[src/rtl/bus_arbiter.sv]
// bus_arbiter: four-master round-robin arbiter with master-side request mux.
// A 2-bit owner register is the only state. The current owner holds the bus
// for as long as it keeps req_ low. When it releases, ownership rotates to the
// next requester in the order owner+1, owner+2, owner+3 (mod 4). With no
// requester the bus parks on the last owner. Grants and the shared-bus mux are
// decoded combinationally from the owner register.
module bus_arbiter #(
    parameter int ADDR_W = 30,
    parameter int DATA_W = 32
) (
    input  logic              clk,
    input  logic              reset,

    input  logic              m0_req_,
    input  logic [ADDR_W-1:0] m0_addr,
    input  logic              m0_as_,
    input  logic              m0_rw,
    input  logic [DATA_W-1:0] m0_wr_data,
    output logic              m0_grnt_,

    input  logic              m1_req_,
    input  logic [ADDR_W-1:0] m1_addr,
    input  logic              m1_as_,
    input  logic              m1_rw,
    input  logic [DATA_W-1:0] m1_wr_data,
    output logic              m1_grnt_,

    input  logic              m2_req_,
    input  logic [ADDR_W-1:0] m2_addr,
    input  logic              m2_as_,
    input  logic              m2_rw,
    input  logic [DATA_W-1:0] m2_wr_data,
    output logic              m2_grnt_,

    input  logic              m3_req_,
    input  logic [ADDR_W-1:0] m3_addr,
    input  logic              m3_as_,
    input  logic              m3_rw,
    input  logic [DATA_W-1:0] m3_wr_data,
    output logic              m3_grnt_,

    output logic [ADDR_W-1:0] s_addr,
    output logic              s_as_,
    output logic              s_rw,
    output logic [DATA_W-1:0] s_wr_data
);

    localparam logic ENABLE_  = 1'b0;
    localparam logic DISABLE_ = 1'b1;

    logic [1:0]        r_owner;
    logic [1:0]        w_next_owner;
    logic [1:0]        w_cand1;
    logic [1:0]        w_cand2;
    logic [1:0]        w_cand3;

    logic [3:0]        w_req_;
    logic [3:0]        w_as_;
    logic [3:0]        w_rw;
    logic [ADDR_W-1:0] w_addr    [4];
    logic [DATA_W-1:0] w_wr_data [4];

    // Gather per-master inputs into indexable vectors
    assign w_req_       = {m3_req_, m2_req_, m1_req_, m0_req_};
    assign w_as_        = {m3_as_,  m2_as_,  m1_as_,  m0_as_};
    assign w_rw         = {m3_rw,   m2_rw,   m1_rw,   m0_rw};
    assign w_addr[0]    = m0_addr;
    assign w_addr[1]    = m1_addr;
    assign w_addr[2]    = m2_addr;
    assign w_addr[3]    = m3_addr;
    assign w_wr_data[0] = m0_wr_data;
    assign w_wr_data[1] = m1_wr_data;
    assign w_wr_data[2] = m2_wr_data;
    assign w_wr_data[3] = m3_wr_data;

    // Rotation candidates; the 2-bit sums wrap 3 -> 0 on their own
    assign w_cand1 = r_owner + 2'd1;
    assign w_cand2 = r_owner + 2'd2;
    assign w_cand3 = r_owner + 2'd3;

    // Next owner: hold while the owner requests, else nearest requester, else park
    always_comb begin
        w_next_owner = r_owner;
        if (w_req_[r_owner] != ENABLE_) begin
            if (w_req_[w_cand1] == ENABLE_) begin
                w_next_owner = w_cand1;
            end else if (w_req_[w_cand2] == ENABLE_) begin
                w_next_owner = w_cand2;
            end else if (w_req_[w_cand3] == ENABLE_) begin
                w_next_owner = w_cand3;
            end
        end
    end

    // Owner register; reset parks the bus on master 0 immediately
    always_ff @(posedge clk or negedge reset) begin
        if (!reset) begin
            r_owner <= 2'd0;
        end else begin
            r_owner <= w_next_owner;
        end
    end

    // Grant decode: exactly one grant low at all times
    always_comb begin
        m0_grnt_ = DISABLE_;
        m1_grnt_ = DISABLE_;
        m2_grnt_ = DISABLE_;
        m3_grnt_ = DISABLE_;
        case (r_owner)
            2'd0:    m0_grnt_ = ENABLE_;
            2'd1:    m1_grnt_ = ENABLE_;
            2'd2:    m2_grnt_ = ENABLE_;
            default: m3_grnt_ = ENABLE_;
        endcase
    end

    // Shared-bus mux; the strobe is masked once the owner drops its request,
    // which also gives the dead cycle during a handover
    always_comb begin
        s_addr    = w_addr[r_owner];
        s_rw      = w_rw[r_owner];
        s_wr_data = w_wr_data[r_owner];
        s_as_     = w_as_[r_owner] | w_req_[r_owner];
    end

endmodule

[config.mk]
export PLATFORM = asap7
export DESIGN_NAME = bus_arbiter
export DESIGN_NICKNAME = d
export VERILOG_FILES = /design/src/rtl/bus_arbiter.sv
export SDC_FILE = /design/constraint.sdc
export NUM_CORES = 1
export LEC_CHECK = 0
export ABC_AREA = 1
export CAP_MARGIN = 10
export CORE_MARGIN = 2
export CORE_UTILIZATION = 30
export CORNER = TC
export CTS_CLUSTER_SIZE = 30
export DETAILED_ROUTE_END_ITERATION = 7
export DONT_BUFFER_PORTS = 1
export HOLD_SLACK_MARGIN = 15.0
export PLACE_DENSITY = 0.43
export REMOVE_ABC_BUFFERS = 1
export SETUP_SLACK_MARGIN = 2.0
export SYNTH_ARGS = -nofsm -noshare
export SYNTH_HDL_FRONTEND = slang
export SYNTH_SLANG_ARGS = --single-unit
[constraint.sdc]
# times in ps, capacitances in fF
create_clock -name clk -period 270 [get_ports clk]
set_input_delay 40.5 -clock clk [delete_from_list [all_inputs] [get_ports clk]]
set_output_delay 40.5 -clock clk [all_outputs]
set_load 1 [all_outputs]
# After elaboration in Yosys (flattened, before gate mapping)
# Index checks and enable logic that the tools add are counted.
# W data, S select, Z words.
# totals
regBits,2
# classes
eq_ne,3
bitwise,2
n_mux,25
magnitude_cmp,5
n_reduce_logical,3
n_addsub,3
# ops
op,count
$bmux W32 S2,1
$mux W32,2
$bmux W30 S2,1
$mux W30,2
$bmux W1 S2,6
$lt A2 B3 Y1 const B,4
$mux W1,10
$mux W2,3
$add A2 B2 Y2 const B,2
$ge A3 B3 Y1 const B,1
$ne A3 B3 Y1 const B,1
$not A2 Y3,1
$reduce_or A3 Y1,1
$add A2 B1 Y2 const B,1
$eq A2 B1 Y1 const B,1
$eq A2 B2 Y1 const B,1
$logic_not A2 Y1,1
$reduce_and A2 Y1,1
$or A1 B1 Y1,1

# Depth between registers and ports, before layout
# Gate-level depths: netlist of run 1.
# logic_depth
depth_word,6
mapped_depth,9

# Worst setup path before layout of run 1
# Ideal clock, no wire load.
# synth_timing
kind,register to output
from,reg r_owner[0]
to,out s_addr[10]
path_stages_with_launch,8
n_path_buf,3
setup_slack_ps,19.5
arrival_time_ps,210.0
required_ps,229.5
cell_sequence,DFFASRHQNx1 -> BUFx12f -> INVx11 -> NOR2x2 -> BUFx12f -> BUFx12f -> AO22x1 -> AO221x1
# synth_between
elab_chain_len,4
# synth_lines
item,line_no,source
start: declaration,51,logic [1:0] r_owner;
start signal: assignment,100,r_owner <= w_next_owner;
$not A2 Y3 (implied by the code),121,s_addr = w_addr[r_owner];
$bmux W30 S2,121,
$mux W30 (implied by the code) (2 in a row),121,
end: declaration,42,"output logic [ADDR_W-1:0] s_addr,"
# Every way passes these cells. The select of a mux whose other input is x is not followed.

# Worst setup path in the final report of run 1
# layout_timing
from,reg r_owner[0]
to,out s_wr_data[8]
# layout_between
elab_chain_len,4
# layout_lines
item,line_no,source
$not A2 Y3 (implied by the code),123,s_wr_data = w_wr_data[r_owner];
$bmux W32 S2,123,
$mux W32 (implied by the code) (2 in a row),123,
end: declaration,45,output logic [DATA_W-1:0] s_wr_data
# Every way passes these cells. The select of a mux whose other input is x is not followed.

==> flow_summary.ini, run 1 <==
[outcome]
status = complete, but fails checks
violations = negative setup slack

[logic_synthesis]
synth-simple-area-share = 0.127
syn_inst = 226
synth_ff_type = DFFASRHQNx1
yosys.area.top_type_share = 0.318
synth_xor_area_frac = 0.00555
synth_fa_ha_area_frac = 0
synth_compound_area_frac = 0.682
yosysWarnings = 1
synth.distinct_cells = 22
avgSynthCellArea_um2 = 0.128
synth.most_common_cell = AO22x1
synth_area_leaders = AO221x1 32%, AO22x1 30%, BUFx12f 7.3%, OAI21x1 4.4%, BUFx2 4.0%
ys_seq_elements = 2
netlist_area_um2 = 28.9
async_flop_share = 1.00
netlist_top_cells_count = 65 x AO22x1, 63 x AO221x1, 16 x BUFx2
synth_comb_area_leader = compound AO/OA/AOI/OAI gates
post-synth-top-area-cell = AO221x1
ys_seq_area_frac = 0.0262

[global_routing]
grt_overflow = 0
groute.usage.overall = 0.111
grt_max_degree = 35
grt_pass1_vias = 3032
grt_pass1_wl_um = 2530

[cts]
clk_pin_slew_ps = 7
clockRootBuffer = BUFx2
cts_sinks = 2
htreeDepth = 1
cts_tree = done
cts_buffer_depth = 2
clk_latency_ps = 33
cts_made_buffers = 3

[critical_path]
cp-end-kind = output pin
cp.required_ps = 230
slowest_delay_ps = 57
crit_family = buffers and inverters
criticalPathCategory = flip-flop to output pin
worst-path-buf-inv = 3
critPathArrivalTime_ps = 245
crit_chain = BUFx6f -> INVx11 -> NOR2x2 -> BUFx6f -> AO22x1 -> AO221x1
cp_max_fo = 7
crit_path_frequent_cell = BUFx6f
slowest_stage = DFFASRHQNx1
start_kind = flip-flop

[floorplanning]
die_w_um = 13.8
core-area_um2 = 91.9
rows = 35
chipHeight_um = 13.8
initial_core_util = 0.314
die-area_um2 = 191
io_pins = 330

[finish]
largest_register_ffs = 2
n_fill_cell = 433
drive_gt1_frac = 0.389
diodes = 0
area_delta_synth_final_pct = 21.3
regMostFlops = r_owner
top_regs = r_owner: 2 flops
fin_area_um2 = 35.0
final_nets = 516

[routing]
routed_wirelength_um = 1940
num_vias = 3371
vias_per_cell = 10.5
drtIter0Drc = 152
first_pass_iters = 5
ant_nets = 0
drc_errors = 0
drt-wirelength-per-cell_um = 6.01

[placed_design]
pre_cts_ws_ps = 11.0
dpl_cell_area_um2 = 29.0
io_buffers = 0
routabilityCongestion = 0.552
dpl.hpwl_um = 1510

[sta]
setup_viol = 64
fin_crit_ps = 285
skew_ps = 0.796
setup_tns_ps = -654
worstMarginPinSlew_ps = 37.5
max_freq_ghz = 3.51
rsz0062_at_grt = true
setup_slack_ps = -15.1
max_slew_margin = 0.883
drv_slew = 0
hold_viol_final = 0
whs_ps = 29.1
finalCritPeriodShare = 1.06

[run]
cap_violations = 0

[min_path]
hold_path_class = input port to asynchronous set/reset pin
[through the flow]
step / utilization / std cells
2_1_floorplan: - / 196
3_3_place_gp: 0.316 / 280
3_5_place_dp: 0.316 / 280
4_1_cts: 0.363 / 314
5_1_grt: 0.381 / 322
6_report: 0.381 / 322
[layout by cell type (no fill, tap or decap), types with 7 or more instances in the layout]
| master | n |
|---|---|
| NOR2x1 | 7 |
| AO22x2 | 25 |
| AO22x1 | 40 |
| BUFx3 | 12 |
| OAI21x1 | 11 |
| BUFx6f | 23 |
| BUFx2 | 7 |
| NAND2x1 | 12 |
| INVx1 | 8 |
| NOR2x2 | 8 |
| AO221x1 | 63 |
[worst paths after layout]
| check | slack, ps | start | depth (start not counted) | to |
|---|---|---|---|---|
| max in group asynchronous | 227 | reset | 3 | r_owner[0] |
| min reg2reg | 115 | r_owner[0] | 4 | r_owner[0] |
| max | -15 | r_owner[0] | 6 | s_wr_data[8] |
| max reg2reg | 11 | r_owner[0] | 9 | r_owner[1] |
| min in group clk | 35 | m0_req_ | 4 | r_owner[1] |
| min | 29 | reset | 3 | r_owner[1] |
[metal layers]
layer | part of all wire | vias to the layer above | global-route usage | wire [um]
M1 | - | 1026 | - | -
M2 | 0.27 | 1641 | 0.182 | 527
M3 | 0.36 | 506 | 0.174 | 687
M4 | 0.22 | 190 | 0.115 | 426
M5 | 0.15 | 8 | 0.0887 | 291
M6 | 0.0010 | 0 | 0.00126 | 2
M7 | 0 | - | 0 | 0
[logic make-up (layout without fill, tap and decap cells)]
family,Yosys count,in the layout
and+or+nand+nor,35,37
xor gates and xnor gates,1,1
buffers and inverters,42,65
AOI/OAI and AO/OA,145,145
DFF,2,2
other,1,2
[layout make-up]
type / instances / area (um2) / area share
Clock buffer: 3 / 0.219 / 0.00624
Multi-Input combinational cell: 183 / 24.3 / 0.694
Inverter: 11 / 0.685 / 0.0196
Tie cell: 2 / 0.0875 / 0.00250
Sequential cell: 2 / 0.758 / 0.0216
Timing Repair Buffer: 51 / 6.94 / 0.198
Tap cell: 70 / 2.04 / 0.0583
[timing repair]
item                       4_1_cts  5_1_grt
gates cloned                    19        2
pin swaps                       35       25
setup endpoints to repair       64       65
hold buffers                     3        0
hold endpoints to repair         2        0
gates resized for setup         43       36
setup buffers                    9        6
[worst register-to-register path, stage delays in order (launching register included)]
cell and delay, ps:
DFFASRHQNx1 57, BUFx6f 29, BUFx12f 25, BUFx4f 23, NOR2x2 14, NOR2x2 14
OAI21x1 18, BUFx3 22, OAI21x1 17, OAI21x1 18
Power of run 1 is left out: the tool's default activity adds up to more than one toggle a clock period on the data nets, which glitch-free logic cannot reach.
==> inputs of run 2 (changes only) <==
- TNS_END_PERCENT: unset -> 1
==> run 2 against run 1 <==
The run still ends with negative setup slack unresolved; clock skew barely moved; design area fell by 12%; critical endpoint is now s_addr[29]; critical path depth fell by 1; worst hold slack improved by 0.13 ps; non-clock buffer count fell by 26; largest cell class unchanged; sequential share of layout area rose by 0.31 points; cell count fell by 8.7%; highest routed layer unchanged; fmax fell by 3.0%; sequential cell count did not move; wire length fell by 8.0%.
==> flow_summary.ini, run 2 (synthesis results as in run 1) <==
[routing]
route.m3.wl_um = 612
drc_errors = 0
m4_length_um = 403
drtIter0Drc = 173
vias_per_cell = 10.8
routed_wirelength_um = 1780
num_vias = 3186
drt-wirelength-per-cell_um = 6.06
drt-m2-wl_um = 466
first_pass_iters = 5
ant_nets = 0

[critical_path]
r2r_setup_slack_ps = 19
cp-end-kind = output pin
criticalPathCategory = flip-flop to output pin
crit_chain = BUFx6f -> AND2x2 -> BUFx6f -> AO22x1 -> AO221x1
crit_family = compound AO/OA/AOI/OAI gates
slowest_stage = DFFASRHQNx1
cp_max_fo = 33
r2r-start = r_owner[0]
crit_path_frequent_cell = BUFx6f
cp.required_ps = 230
reg2regPathDepth = 9
worst-path-buf-inv = 2
r2r_end = r_owner[0]
slowest_delay_ps = 57
start_kind = flip-flop
critPathArrivalTime_ps = 253

[global_routing]
grt_util_m3 = 0.158
gr-usage-m4 = 0.108
grt_pass1_vias = 2859
grt_overflow = 0
grt_busiest_layer = M2
grt_max_degree = 35
m2_usage = 0.164
groute.usage.overall = 0.102
grt_pass1_wl_um = 2360

[floorplanning]
io_pins = 330
die-area_um2 = 191
chipHeight_um = 13.8
rows = 35
initial_core_util = 0.314
die_w_um = 13.8
core-area_um2 = 91.9

[outcome]
violations = negative setup slack
status = complete, but fails checks

[finish]
regMostFlops = r_owner
drive_gt1_frac = 0.219
finish.utilization = 0.334
diodes = 0
largest_register_ffs = 2
final_nets = 488
top_regs = r_owner: 2 flops
final_cell_mix = 63 x AO221x1, 61 x AO22x1, 15 x BUFx6f
layout_commonest_cell = AO221x1
area_delta_synth_final_pct = 6.21

[cts]
cts_buffer_depth = 2
clockRootBuffer = BUFx2
htreeDepth = 1
clk_pin_slew_ps = 7
cts_sinks = 2
cts_made_buffers = 3
clk_latency_ps = 33
cts_tree = done

[sta]
skew_ps = 0.776
fin_crit_ps = 294
drv_slew = 0
worstMarginPinSlew_ps = 54.1
rsz0062_at_grt = true
max_freq_ghz = 3.40
setup_slack_ps = -23.9
finalCritPeriodShare = 1.09
max_slew_margin = 0.831
setup_viol = 64
hold_viol_final = 0

[placed_design]
io_buffers = 0
routabilityCongestion = 0.552
dpl.hpwl_um = 1510

[min_path]
hold_path_class = input port to asynchronous set/reset pin

[run]
cap_violations = 0
==> run 2: cell count changes in the layout (fill, tap and decap cells not counted), sizes merged <==
cell  change
BUF      -26
NOR2      -2
==> run 2: layer usage <==
metal	share of wire	up-vias
M7	0	-
M6	0.0017	0
M5	0.17	10
M4	0.23	197
M3	0.34	454
M2	0.26	1557
M1	-	968
==> run 2: timing repair <==
item / 4_1_cts / 5_1_grt
setup buffers: 2 / 0
gates cloned: 6 / 0
resized for setup: 20 / 2
endpoints found under the hold margin: 2 / 0
pin swaps: 23 / 5
hold buffers: 3 / 0
setup endpoints to repair: 64 / 65
==> run 2: area by class of cell <==
| cell class | instances | area (um2) |
|---|---|---|
| tap | 70 | 2.04 |
| clock buffer | 3 | 0.219 |
| sequential | 2 | 0.758 |
| timing repair buffer | 25 | 3.25 |
| fill | 409 | 61.2 |
| inverter | 11 | 0.685 |
| multi-input combinational | 181 | 23.6 |
| tie | 2 | 0.0875 |
==> run 2: worst min-delay path, delay by kind of cell <==
kind                   cells  cell delay (ps)
buffers and inverters      3               47
==> run 2: how the worst max path moves through the flow <==
| stage | from | endpoint | slack [ps] | depth (start not counted) |
|---|---|---|---|---|
| 2_1_floorplan | r_owner[0] | s_as_ | -200 | 3 |
| 3_3_place_gp | r_owner[0] | s_addr[3] | 13 | 5 |
| 3_5_place_dp | r_owner[0] | s_wr_data[8] | 11 | 5 |
| 4_1_cts | r_owner[0] | s_addr[28] | -22 | 6 |
| 5_1_grt | r_owner[0] | s_addr[19] | -34 | 6 |
| 6_report | r_owner[1] | s_addr[29] | -24 | 5 |
==> run 2: stage by stage <==
stage / TNS, ps / worst slack, ps / cell area (um2) / instances / hold WS (ps)
4_1_cts: -1209 / -22.4 / 30.6 / 294 / 28.5
5_1_grt: -1881 / -33.6 / 30.7 / 294 / 29.7
3_5_place_dp: 0 / 11.0 / 29.0 / 280 / 19.4
2_1_floorplan: -10752 / -200 / 25.0 / 196 / 19.3
3_3_place_gp: 0 / 12.6 / 29.0 / 280 / 19.4
6_report: -1119 / -23.9 / 30.7 / 294 / 29.3
Power of run 2 is left out for the same reason.
